===== config.mk =====
export PLATFORM = ihp-sg13g2
export DESIGN_NAME = pwm_multi_channel
export DESIGN_NICKNAME = d
export VERILOG_FILES = /design/src/rtl/pwm_multi_channel_pkg.sv /design/src/rtl/pwm_channel_cmp.sv /design/src/rtl/pwm_multi_channel.sv
export SDC_FILE = /design/constraint.sdc
export NUM_CORES = 1
export LEC_CHECK = 0
export ABC_CLOCK_PERIOD_IN_PS = 3800
export BUFFER_PORTS_ARGS = -buffer_cell sg13g2_buf_2
export CAP_MARGIN = 25
export CORE_MARGIN = 22
export CORE_UTILIZATION = 60
export CTS_CLUSTER_SIZE = 8
export DETAILED_ROUTE_END_ITERATION = 12
export PLACE_DENSITY = 0.87
export SETUP_SLACK_MARGIN = 0.5
export SLEW_MARGIN = 5
export SYNTH_ARGS = -nofsm -noshare
export SYNTH_HDL_FRONTEND = slang
export SYNTH_SLANG_ARGS = --single-unit

===== constraint.sdc =====
create_clock -name clk -period 3.8 [get_ports clk]
set_clock_uncertainty 0.2 [all_clocks]
set_input_delay 0.76 -clock clk [delete_from_list [all_inputs] [get_ports clk]]
set_output_delay 0.76 -clock clk [all_outputs]
set_load 0.05 [all_outputs]

===== src/rtl/pwm_multi_channel_pkg.sv =====
// Shared definitions for the multi-channel PWM generator.
//   ALIGN_EDGE / ALIGN_CENTER : alignment mode encodings (align_center input / shadow regs)
//   dir_e                     : counter direction in center-aligned mode
//   default_period()          : reset value of the period register (all ones for a given width)
package pwm_multi_channel_pkg;

  localparam logic ALIGN_EDGE   = 1'b0;
  localparam logic ALIGN_CENTER = 1'b1;

  typedef enum logic {
    DIR_UP   = 1'b0,
    DIR_DOWN = 1'b1
  } dir_e;

  // Reset period is the largest count the counter can hold: 2^w - 1.
  function automatic logic [31:0] default_period(input int unsigned w);
    if (w >= 32) begin
      return '1;
    end
    return (32'd1 << w) - 32'd1;
  endfunction

endpackage


===== src/rtl/pwm_channel_cmp.sv =====
// One PWM channel: double-buffered duty register plus the registered compare.
//   clk, rst_n   : clock, synchronous active-low reset
//   load         : capture duty into the pending register
//   pend         : a load is waiting since the last transfer (shared flag from the top)
//   xfer         : period boundary / idle transfer strobe; pending (or coincident load) -> active
//   out_en       : compare result is allowed onto pwm_out this cycle
//   align        : active alignment mode (ALIGN_EDGE / ALIGN_CENTER)
//   cnt          : shared period counter
//   duty         : duty value presented with load
//   pwm_out      : registered PWM output
module pwm_channel_cmp
  import pwm_multi_channel_pkg::*;
#(
  parameter int unsigned CNT_W = 8
) (
  input  logic             clk,
  input  logic             rst_n,
  input  logic             load,
  input  logic             pend,
  input  logic             xfer,
  input  logic             out_en,
  input  logic             align,
  input  logic [CNT_W-1:0] cnt,
  input  logic [CNT_W-1:0] duty,
  output logic             pwm_out
);

  logic [CNT_W-1:0] duty_pend_q;
  logic [CNT_W-1:0] duty_act_q;
  logic [CNT_W-1:0] duty_next;
  logic             hit;
  logic             pwm_q;

  // A load on the transfer edge bypasses the pending register.
  always_comb begin
    duty_next = duty_act_q;
    if (load) begin
      duty_next = duty;
    end else if (pend) begin
      duty_next = duty_pend_q;
    end
  end

  // Edge mode: high while cnt < D. Center mode: high while cnt <= D, which with each
  // count visited twice gives 2*D cycles centred on the period wrap.
  always_comb begin
    if (align == ALIGN_CENTER) begin
      hit = (cnt <= duty_act_q);
    end else begin
      hit = (cnt < duty_act_q);
    end
  end

  always_ff @(posedge clk) begin
    if (!rst_n) begin
      duty_pend_q <= '0;
      duty_act_q  <= '0;
      pwm_q       <= 1'b0;
    end else begin
      if (load) begin
        duty_pend_q <= duty;
      end
      if (xfer) begin
        duty_act_q <= duty_next;
      end
      pwm_q <= out_en & hit;
    end
  end

  assign pwm_out = pwm_q;

endmodule


===== src/rtl/pwm_multi_channel.sv =====
// Multi-channel PWM generator with one shared period counter.
//   clk          : sole clock, posedge
//   rst_n        : synchronous active-low reset
//   en           : 1 = run, 0 = counter and outputs idle (settings transfer every cycle)
//   load         : 1-cycle strobe capturing period/duty/align_center into pending registers
//   period       : terminal count P
//   duty         : per-channel duty, D[i] = duty[i*CNT_W +: CNT_W]
//   align_center : 0 = edge-aligned, 1 = center-aligned
//   pwm_out      : registered PWM outputs, one per channel
//   period_end   : high during the last count of each period
// Pending settings become active on the edge where period_end is high, on every idle
// cycle, and on the first edge after en rises (which restarts the period).
module pwm_multi_channel
  import pwm_multi_channel_pkg::*;
#(
  parameter int unsigned CNT_W  = 8,
  parameter int unsigned NUM_CH = 4
) (
  input  logic                    clk,
  input  logic                    rst_n,
  input  logic                    en,
  input  logic                    load,
  input  logic [CNT_W-1:0]        period,
  input  logic [NUM_CH*CNT_W-1:0] duty,
  input  logic                    align_center,
  output logic [NUM_CH-1:0]       pwm_out,
  output logic                    period_end
);

  localparam logic [CNT_W-1:0] DefPeriod = CNT_W'(default_period(CNT_W));
  localparam logic [CNT_W-1:0] CntOne    = CNT_W'(1);

  // Counter state
  logic [CNT_W-1:0] cnt_q, cnt_d;
  dir_e             dir_q, dir_d;
  logic             run_q;

  // Period / alignment shadow registers
  logic [CNT_W-1:0] per_act_q, per_pend_q, per_next;
  logic             align_act_q, align_pend_q, align_next;
  logic             pend_q;

  logic             last_cnt;
  logic             xfer;
  logic             out_en;

  // ---------------------------------------------------------------------------
  // Settings that become active on a transfer edge; a load on that same edge wins.
  // ---------------------------------------------------------------------------
  always_comb begin
    per_next   = per_act_q;
    align_next = align_act_q;
    if (load) begin
      per_next   = period;
      align_next = align_center;
    end else if (pend_q) begin
      per_next   = per_pend_q;
      align_next = align_pend_q;
    end
  end

  always_ff @(posedge clk) begin
    if (!rst_n) begin
      per_pend_q   <= DefPeriod;
      per_act_q    <= DefPeriod;
      align_pend_q <= ALIGN_EDGE;
      align_act_q  <= ALIGN_EDGE;
      pend_q       <= 1'b0;
    end else begin
      if (load) begin
        per_pend_q   <= period;
        align_pend_q <= align_center;
      end
      if (xfer) begin
        per_act_q   <= per_next;
        align_act_q <= align_next;
        pend_q      <= 1'b0;
      end else if (load) begin
        pend_q <= 1'b1;
      end
    end
  end

  // ---------------------------------------------------------------------------
  // Counter: state register
  // ---------------------------------------------------------------------------
  always_ff @(posedge clk) begin
    if (!rst_n) begin
      cnt_q <= '0;
      dir_q <= DIR_UP;
      run_q <= 1'b0;
    end else begin
      cnt_q <= cnt_d;
      dir_q <= dir_d;
      run_q <= en;
    end
  end

  // ---------------------------------------------------------------------------
  // Counter: next state
  // ---------------------------------------------------------------------------
  always_comb begin
    cnt_d = cnt_q;
    dir_d = dir_q;
    if (!en) begin
      cnt_d = '0;
      dir_d = DIR_UP;
    end else if (xfer) begin
      // New period, in whichever mode is about to become active.
      cnt_d = (align_next == ALIGN_CENTER) ? CntOne : '0;
      dir_d = DIR_UP;
    end else if (align_act_q == ALIGN_CENTER) begin
      unique case (dir_q)
        DIR_UP: begin
          // Turn-around: P is held for a second cycle.
          if (cnt_q == per_act_q) begin
            dir_d = DIR_DOWN;
          end else begin
            cnt_d = cnt_q + CntOne;
          end
        end
        DIR_DOWN: begin
          // cnt == 1 on the way down is the boundary, handled by xfer above.
          cnt_d = cnt_q - CntOne;
        end
        default: begin
          cnt_d = '0;
          dir_d = DIR_UP;
        end
      endcase
    end else begin
      cnt_d = cnt_q + CntOne;
    end
  end

  // ---------------------------------------------------------------------------
  // Counter: outputs decoded from registered state
  // ---------------------------------------------------------------------------
  always_comb begin
    if (align_act_q == ALIGN_CENTER) begin
      // P = 0 in center mode degenerates to a boundary every cycle.
      last_cnt = (per_act_q == '0) || ((dir_q == DIR_DOWN) && (cnt_q == CntOne));
    end else begin
      last_cnt = (cnt_q == per_act_q);
    end
  end

  // run_q keeps period_end low while idle and during the restart cycle after en rises.
  assign period_end = run_q & last_cnt;

  // Idle edges and the restart edge are transfer edges as well as the period boundary.
  assign xfer = ~en | ~run_q | period_end;

  // No compare result is valid while idle or on the restart edge; center mode with P = 0
  // is forced low.
  assign out_en = en & run_q & ~((align_act_q == ALIGN_CENTER) && (per_act_q == '0));

  // ---------------------------------------------------------------------------
  // Channels
  // ---------------------------------------------------------------------------
  for (genvar i = 0; i < NUM_CH; i++) begin : g_ch
    pwm_channel_cmp #(
      .CNT_W (CNT_W)
    ) u_cmp (
      .clk     (clk),
      .rst_n   (rst_n),
      .load    (load),
      .pend    (pend_q),
      .xfer    (xfer),
      .out_en  (out_en),
      .align   (align_act_q),
      .cnt     (cnt_q),
      .duty    (duty[i*CNT_W +: CNT_W]),
      .pwm_out (pwm_out[i])
    );
  end

endmodule


==> impl_metrics.ini, run 1 <==
[logic_synthesis]
synth-seq-cells = 97
ys_seq_area_frac = 0.4992
avgSynthCellArea_um2 = 18.85
synth_comb_area_leader = simple AND/OR/NAND/NOR gates
synth_xor_area_frac = 0.04117
syn_area_um2 = 9520
yosys.area_share.simple = 0.1961
syn_inst = 505
synth_cell_type_count = 31
muxShareOfSynthArea = 0.1431
yosysWarnings = 1
synth_compound_area_frac = 0.04762

[global_routing]
overflow = 0
grt_start_max_net_pins = 17
grt_first_pass_wirelength_um = 25070
antenna_found_initial = 0
grtUsageTotal = 0.07597
grt_pass1_vias = 3994

[die]
ios = 50
rows = 33
die_h_um = 170.0
start_util = 0.6069
nWellTaps = 0
dieArea_um2 = 28890
core_area_um2 = 15690
die_x_um = 170.0

[power]
powerDensity_nw_per_um2 = 203.7
leakagePower_nw = 359.5
ir_worst_vdd_mv = 2.213

[cts]
cts_buffers = 17
clkTransAtPathRegs_ns = 0.04
cts-root-buf = buf_4
postCtsSetupBuffers = 0
h-tree-depth = 4
clockBufferDepth = 2
cts_hold_buf = 0
cts.sinks = 97
cts_tree = built
cts_resized = 0
insertion_delay_ns = 0.34

[critical_path]
r2r_setup_slack_ns = 1.64
reg2reg_to = g_ch[3].u_cmp.duty_act_q[5]
crit_type = flip-flop to primary output
path_max_fanout = 7
crit_arrival_ns = 1.46
cp.required_ns = 2.84
crit_buf_inv = 1
crit_path_end_kind = primary output
crit-reg2reg-launch = cnt_q[5]
rr_worst_depth = 8
critPathSlowestCell = dfrbpq_1
start_kind = flip-flop
cp_top_family = simple AND/OR/NAND/NOR gates
crit_chain = xnor2_1 -> nand4_1 -> nor2_2 -> mux2_2 -> and2_1 -> buf_2
max_stage_delay_ns = 0.30

[finish]
nFillCells = 759
area_growth_pct = 13.72
layout.cells.non_filler = 685
final_layout_size_suffix_gt1_frac = 0.1007
nNetsFinal = 717
multi_input_area_um2 = 4075
regArea_um2 = 4752
antennaDiodeCount = 0

[sta]
setup_viol = 0
worst_pin_slew_ns = 0.4889
finalCriticalPeriod_ns = 2.423
final.setup.tns_ns = 0
fmax_ghz = 0.4127
drv_fanout = 1
rsz0062_at_grt = no
slew_headroom = 0.8050
slew_viol_final = 0
finalCritPeriodShare = 0.6377
hold_violations = 0

[routing]
metal2_length_um = 8501
ant_nets = 0
wl_per_cell_um = 22.58
vias = 3772
viasPerCell = 5.507
wirelength_um = 15470
dr_wl_metal3_um = 6109
wl_metal4_um = 845
first_iter_violations = 186
post-route-drc-count = 0
dr.pass1.iters = 4

[worst_hold_path]
hp-class = flip-flop to flip-flop
min_from = dir_q
min_path_cells = 2
min_to = dir_q

[placement]
hpwlAfterDp_um = 12440
port_buffers = 49
placed_cells = 653
gp_congestion = 0.4844

[run]
max_cap_viol_count = 0

[outcome]
violations = fanout limit
status = complete, but fails checks
## registers in the layout, summed over array words and instances, names as in the netlist, 4 cells and up
signal,cells
cnt_q,8
g_ch.u_cmp.duty_act_q,32
per_act_q,8
g_ch.u_cmp.duty_pend_q,32
g_ch.u_cmp.pwm_out,4
per_pend_q,8
## routing by layer
| metal | share of wire | track usage | up-vias |
|---|---|---|---|
| Metal5 | 0.00071 | 0 | - |
| Metal4 | 0.055 | 0.005696 | 4 |
| Metal3 | 0.39 | 0.1078 | 144 |
| Metal2 | 0.55 | 0.2027 | 1598 |
| Metal1 | - | - | 2026 |
## cell type report
cell class | count | area share
clock buffer | 17 | 0.03620
clock inverter | 15 | 0.007541
inverter | 16 | 0.008044
multi-input combinational | 354 | 0.3764
sequential | 97 | 0.4389
tie | 97 | 0.06502
timing repair buffer | 89 | 0.06787
## power by group
group	switching [mW]	internal [mW]
Combinational	0.0788	0.0922
Sequential	0.0206	1.43
Clock	0.255	0.330
## stage by stage
step | setup slack, ns | cell area, µm² | utilization | power (mW) | hold WS, ns
after floorplan | 1.832 | 10220 | - | 1.599 | 0.09011
after global placement | 1.482 | 10350 | 0.6600 | 1.624 | 0.1107
after detailed placement | 1.407 | 10350 | 0.6600 | 1.633 | 0.1158
after CTS | 1.369 | 10830 | 0.6901 | 2.222 | 0.1257
after global routing | 1.258 | 10830 | 0.6901 | 2.281 | 0.1502
final | 1.377 | 10830 | 0.6901 | 2.206 | 0.1268
## how the worst max path moves through the flow
stage / from / end / slack [ns] / depth (start not counted)
finish: cnt_q[5] / period_end / 1.38 / 6
global route: cnt_q[5] / period_end / 1.26 / 6
CTS: cnt_q[5] / period_end / 1.37 / 6
detailed placement: en / g_ch[3].u_cmp.duty_act_q[5] / 1.41 / 6
global placement: en / g_ch[1].u_cmp.duty_act_q[7] / 1.48 / 6
floorplan: cnt_q[7] / period_end / 1.83 / 6
## synth_stat cells
master    number  area share
a21o_1         2      0.0027
a21oi_1       10      0.0095
a221oi_1       8       0.012
a22oi_1        7      0.0080
and2_1        67       0.064
buf_1         23       0.018
buf_16         6       0.029
buf_2          2      0.0019
buf_8          6       0.015
dfrbpq_1      97        0.50
inv_1         16      0.0091
mux2_1        74        0.14
mux2_2         1      0.0021
nand2_1       23       0.018
nand2b_1      30       0.029
nand3_1       17       0.016
nand3b_1       1      0.0013
nand4_1        7      0.0080
nor2_1        28       0.021
nor2_2         1      0.0011
nor2b_1       15       0.014
nor3_1         5      0.0048
nor4_1         5      0.0057
nor4_2         1      0.0023
o21ai_1       16       0.015
or2_1          3      0.0029
or3_1          5      0.0067
or4_1          1      0.0015
tiehi          1     0.00076
xnor2_1       21       0.032
xor2_1         6      0.0091
## layout by cell type (no fill, tap or decap)
cell type,count
nor2b_1,15
mux2_2,1
a22oi_1,7
nor2_2,1
buf_8,16
nor2_1,28
mux2_1,74
nor4_1,5
buf_1,40
and2_1,67
buf_4,1
inv_1,31
or4_1,1
o21ai_1,16
nor4_2,1
a221oi_1,8
or3_1,5
a21o_1,2
nand4_1,7
nand3b_1,1
dfrbpq_1,97
tiehi,97
buf_2,49
xnor2_1,21
a21oi_1,10
nor3_1,5
or2_1,3
xor2_1,6
nand2_1,23
nand3_1,17
nand2b_1,30
## cell families after synthesis
family	after synthesis
other	1
buffers and inverters	53
flip-flops	97
multiplexers	75
AO/OA/AOI/OAI	43
XOR/XNOR	27
AND/OR/NAND/NOR	209
## tightest hold or removal path: cells and delay by family (launching register included)
kind	cells	cell delay [ns]
flops	1	0.21
compound gates	1	0.05
simple gates	1	0.03
No activity file was read; power rests on OpenSTA's default activity.
==> inputs of run 2 (changes only) <==
Settings changed: ABC_AREA from default to 1, ABC_CLOCK_PERIOD_IN_PS 3800 to 2100, CORE_UTILIZATION 60 to 54, PLACE_DENSITY 0.87 to 0.82.
Clock period 3.8 ns to 2.1 ns, I/O delays scaled along.
==> run 2 against run 1 <==
The run still ends with fanout limit unresolved. Synthesized cell count up 22%. Register-to-register slack worse by 1.2 ns. Critical path depth up 2. Non-clock buffer count up 42. Global-route usage up 0.11 points. Flip-flop and latch count unchanged. Worst setup slack worse by 1.1 ns.
==> impl_metrics.ini, run 2 <==
[finish]
area_growth_pct = 22.31
fin_area_um2 = 12150
top_regs = g_ch.u_cmp.duty_act_q: 32 flops, g_ch.u_cmp.duty_pend_q: 32 flops
final_layout_size_suffix_gt1_frac = 0.2902
layout_commonest_cell = tiehi
final_cell_mix = tiehi (97), dfrbpq_1 (84), nor2_2 (69)
nFillCells = 859
layout.cells.non_filler = 834
nNetsFinal = 866
antennaDiodeCount = 0

[critical_path]
reg2reg_to = g_ch[1].u_cmp.duty_act_q[4]
r2r_setup_slack_ns = 0.44
crit_path_end_kind = primary output
path_max_fanout = 4
cp.required_ns = 1.48
crit-reg2reg-launch = cnt_q[0]
start_kind = flip-flop
crit_type = flip-flop to primary output
rr_worst_depth = 16
crit_arrival_ns = 1.20

[power]
power_frac_clock = 0.257
internal-power_mw = 3.411
leakagePower_nw = 445.4
power_switching_mw = 0.7660
sequentialPowerShare = 0.631
p_comb_frac = 0.112
p_sw_frac = 0.1834
ir_worst_vdd_mv = 5.857
power_mw = 4.177
powerDensity_nw_per_um2 = 343.9

[sta]
setup_viol = 0
drv_fanout = 1
hold_violations = 0
slew_headroom = 0.8826
whs_ns = 0.08596
finalCriticalPeriod_ns = 1.815
worst_pin_slew_ns = 0.2943
rsz0062_at_grt = yes
final.setup.tns_ns = 0
slew_viol_final = 0
fmax_ghz = 0.5509
finalCritPeriodShare = 0.8643

[die]
die_x_um = 179.6
core_area_um2 = 17910
rows = 35
die_h_um = 179.6
start_util = 0.5545
nWellTaps = 0
dieArea_um2 = 32260
ios = 50

[worst_hold_path]
min_from = en
min_to = cnt_q[1]
min_path_cells = 3
hp-class = primary input to flip-flop

[logic_synthesis]
synth_cell_type_count = 29
ys.flop_type = dfrbpq_1
ys_seq_area_frac = 0.4786
syn_inst = 616
yosys.area.top_type = dfrbpq_1
yosys-top-cells-count = dfrbpq_1 (97), nor2_2 (68), o21ai_1 (68)
synth_most_common_cell = dfrbpq_1
synth-seq-cells = 97
synth_area_leaders = dfrbpq_1 (48%), nor2_2 (7.5%), o21ai_1 (6.2%)
syn_area_um2 = 9930
avgSynthCellArea_um2 = 16.12
yosysWarnings = 1
synth_top_area_share = 0.4786

[global_routing]
grtUsageTotal = 0.07707
overflow = 0
grt_start_max_net_pins = 17
grt_pass1_vias = 4565
antenna_found_initial = 0
grt_first_pass_wirelength_um = 28500

[routing]
wl_per_cell_um = 21.98
first_iter_violations = 227
wirelength_um = 18330
vias = 4539
viasPerCell = 5.442
dr.pass1.iters = 4
post-route-drc-count = 0
ant_nets = 0

[placement]
placed_cells = 769
hpwlAfterDp_um = 13530
placed_area_um2 = 10730
gp_congestion = 0.4954
port_buffers = 49

[cts]
cts.sinks = 97
insertion_delay_ns = 0.34
cts-root-buf = buf_4
clockBufferDepth = 2
cts_tree = built
clkTransAtPathRegs_ns = 0.04
cts_buffers = 17
h-tree-depth = 4

[outcome]
status = complete, but fails checks
violations = fanout limit

[run]
max_cap_viol_count = 0
run 2: cell count changes in the layout (fill, tap and decap cells not counted), moves of 18 or more:
cell	delta
o21ai_1	+52
a21oi_2	+41
nor2_1	+38
mux2_1	-74
nand2b_1	+18
nand2_1	+23
nor2_2	+68
and2_1	-67
run 2: stage by stage:
step | setup WS, ns | util
2_1_floorplan | 0.6104 | -
3_3_place_gp | 0.3209 | 0.5993
3_5_place_dp | 0.2581 | 0.5993
4_1_cts | 0.2981 | 0.6413
5_1_grt | 0.1826 | 0.6782
6_report | 0.2849 | 0.6782
run 2: routing by layer:
layer / vias up / GRT usage / wire (µm)
Metal1: 2408 / - / -
Metal2: 1956 / 0.2030 / 9836
Metal3: 172 / 0.1127 / 7380
Metal4: 3 / 0.004013 / 1105
Metal5: - / 0 / 8
run 2: logic make-up (layout without fill, tap and decap cells):
| logic type | count (synthesis) | count (layout) | share of synthesized area |
|---|---|---|---|
| flip-flops | 97 | 97 | 0.4786 |
| AND/OR/NAND/NOR | 276 | 276 | 0.2474 |
| buffers and inverters | 81 | 203 | 0.09392 |
| XOR/XNOR | 11 | 11 | 0.01608 |
| AO/OA/AOI/OAI | 150 | 150 | 0.1633 |
| other | 1 | 97 | 0.0007309 |
run 2: timing repair:
item                       4_1_cts  5_1_grt
pin swaps                        9        4
hold buffers                     0        0
gates resized for setup         40       60
setup endpoints to repair       42       54
setup buffers                   21       12
run 2: how the worst max path moves through the flow:
stage          startpoint           end  depth (start not counted)
6_report         cnt_q[0]    period_end                          8
5_1_grt          cnt_q[0]    period_end                          8
4_1_cts          cnt_q[0]    period_end                          8
3_5_place_dp     cnt_q[0]  per_act_q[7]                         11
3_3_place_gp     cnt_q[0]  per_act_q[5]                         11
2_1_floorplan    cnt_q[5]    period_end                          8
run 2: cell type report:
class                   count  area (µm²)  share of cell area
clock inverters            15       81.65            0.006722
flip-flops and latches     97        4776              0.3932
tie cells                  97       704.0             0.05796
repair buffers            131        1684              0.1386
inverters                  40       237.7             0.01957
multi-input cells         437        4271              0.3517
clock buffers              17       391.9             0.03227
run 2: worst max-delay path, cell delays in order, from the launching register on:
cell	delay (ns)
dfrbpq_2	0.23
xnor2_1	0.11
nand2_1	0.08
nor2_2	0.10
nand2_2	0.08
nand2_2	0.04
nand2_2	0.05
nor2b_2	0.07
buf_8	0.10
run 2: power by group through the flow:
| stage | combinational (mW) | clock (mW) | sequential [mW] |
|---|---|---|---|
| after floorplan | 0.310 | 0 | 2.64 |
| after global placement | 0.349 | 0 | 2.66 |
| after detailed placement | 0.365 | 0 | 2.66 |
| after CTS | 0.384 | 1.10 | 2.64 |
| after global routing | 0.511 | 1.16 | 2.64 |
| final | 0.467 | 1.07 | 2.64 |
==> inputs of run 3 (changes only) <==
Settings changed: ABC_AREA 1 to 0, ABC_CLOCK_PERIOD_IN_PS 2100 to 1500.
Clock period 2.1 ns to 1.5 ns, I/O delays scaled along.
==> run 3 against run 2 <==
The run ends with fanout limit, setup timing unresolved. Design area fell by 0.67%. Global-route usage rose by 0.27 points. Largest cell class unchanged. Register-to-register slack got worse by 0.91 ns. Cell count fell by 9.4%. Critical endpoint is now align_act_q.
==> impl_metrics.ini, run 3 (synthesis gave the netlist of run 1 again) <==
[power]
sequentialPowerShare = 0.644
p_sw_frac = 0.1671
power_frac_clock = 0.264
p_comb_frac = 0.092
ir_worst_vdd_mv = 8.424
internal-power_mw = 4.762
power_switching_mw = 0.9555
leakagePower_nw = 410.3
powerDensity_nw_per_um2 = 474.0

[outcome]
violations = fanout limit, setup timing
status = complete, but fails checks

[placement]
hpwlAfterDp_um = 12560
gp_congestion = 0.4976
placed_cells = 673
port_buffers = 49

[cts]
clkTransAtPathRegs_ns = 0.04
insertion_delay_ns = 0.35
h-tree-depth = 4
cts_buffers = 17
cts-root-buf = buf_4
cts_tree = built
clockBufferDepth = 2
cts.sinks = 97

[critical_path]
crit_path_end_kind = flip-flop
crit_top_cell = buf_1
cp.required_ns = 1.53
path_max_fanout = 3
crit_chain = nor2b_2 -> nand4_1 -> o21ai_1 -> buf_1 -> buf_1 -> buf_1 -> buf_1 -> buf_1 -> buf_1 -> buf_1 -> buf_1 -> buf_2 -> buf_1 -> buf_1 -> o21ai_1 -> a22oi_1 -> nor2b_1
start_kind = flip-flop
max_stage_delay_ns = 0.21
critPathSlowestCell = dfrbpq_2
crit_type = flip-flop to flip-flop
crit_arrival_ns = 2.00

[die]
nWellTaps = 0
die_x_um = 176.8
rows = 34
start_util = 0.5591
ios = 50
dieArea_um2 = 31250
die_h_um = 176.8
core_area_um2 = 17030

[routing]
ant_nets = 0
viasPerCell = 5.720
wl_per_cell_um = 25.03
first_iter_violations = 337
wirelength_um = 18930
vias = 4324
dr.pass1.iters = 5
post-route-drc-count = 0

[finish]
area_growth_pct = 26.72
nNetsFinal = 788
layout_commonest_cell = tiehi
utilization = 0.7085
final_layout_size_suffix_gt1_frac = 0.2090
final_cell_mix = tiehi (97), dfrbpq_1 (79), mux2_1 (74)
top_regs = g_ch.u_cmp.duty_act_q: 32 flops, g_ch.u_cmp.duty_pend_q: 32 flops
layout.cells.non_filler = 756
antennaDiodeCount = 0

[sta]
drv_fanout = 1
slew_headroom = 0.9207
worst_pin_slew_ns = 0.1988
hold_violations = 0
slew_viol_final = 0
finalCriticalPeriod_ns = 1.969
worst_slack_ns = -0.4690
fmax_ghz = 0.5079
rsz0062_at_grt = yes
whs_ns = 0.02562
setup_viol = 51
finalCritPeriodShare = 1.313

[global_routing]
grt_pass1_vias = 4296
grt_first_pass_wirelength_um = 28430
overflow = 0
grtUsageTotal = 0.07974
grt_start_max_net_pins = 17
antenna_found_initial = 0

[worst_hold_path]
hp-class = primary input to flip-flop

[run]
max_cap_viol_count = 0
run 3: changes by cell type in the layout (fill, tap and decap cells not counted), moves of 9 or more:
cell / change
nor2_1: -44
buf_8: +9
and2_1: +66
nor2_2: -62
a21oi_2: -37
a21oi_1: -18
xnor2_1: +11
inv_1: -23
dlygate4sd3_1: +9
buf_16: -10
o21ai_1: -52
nand2_1: -24
mux2_1: +74
nand2b_1: -18
run 3: final cells by class:
type                    instances  area (µm²)
flip-flops and latches         97        4785
fillers                       712        4962
repair buffers                160        1809
multi-input cells             354        4191
clock inverters                15       81.65
clock buffers                  17       391.9
tie cells                      97       704.0
inverters                      16       101.6
run 3: through the flow:
stage | setup TNS, ns | worst slack, ns | cell area [µm²] | power [mW]
after floorplan | 0 | 0.04974 | 10360 | 4.066
after global placement | -0.01215 | -0.01215 | 10670 | 4.145
after detailed placement | -0.3307 | -0.04587 | 10670 | 4.164
after global routing | -17.11 | -0.5429 | 12060 | 5.886
final | -14.67 | -0.4690 | 12060 | 5.718
after CTS | -3.350 | -0.2409 | 11820 | 5.700
run 3: power groups by stage:
stage | sequential [mW] | combinational [mW] | clock (mW)
floorplan | 3.69 | 0.380 | 0
global placement | 3.70 | 0.442 | 0
finish | 3.68 | 0.525 | 1.51
CTS | 3.68 | 0.491 | 1.53
global route | 3.69 | 0.569 | 1.63
detailed placement | 3.71 | 0.456 | 0
run 3: path summary, 6_finish.rpt:
path	start	endpoint	slack, ns	depth (start not counted)
worst max-delay path	cnt_q[0]	align_act_q	-0.47	17
worst min-delay path	rst_n	align_pend_q	0.03	3
worst max register to register	cnt_q[0]	align_act_q	-0.47	17
worst min register to register	per_pend_q[3]	per_pend_q[3]	0.15	2
run 3: critical path, delay by kind of cell (launching register included):
family / cells / cell delay, ns
buf+inv: 11 / 0.82
simple gates: 3 / 0.29
flops: 1 / 0.21
compound gates: 3 / 0.33
run 3: layer usage:
layer	global-route usage	share of wire	wire length (µm)	up-vias
Metal4	0.008439	0.094	1780	2
Metal3	0.1134	0.40	7483	228
Metal1	-	-	-	2165
Metal5	0	0.00079	15	-
Metal2	0.2097	0.51	9646	1929
run 3: timing repair:
action,in CTS,in global routing
pin swaps,14,22
setup buffers,36,6
hold endpoints to repair,9,0
hold buffers,9,0
cloned,0,0
setup endpoints to repair,60,60
gates resized for setup,60,36
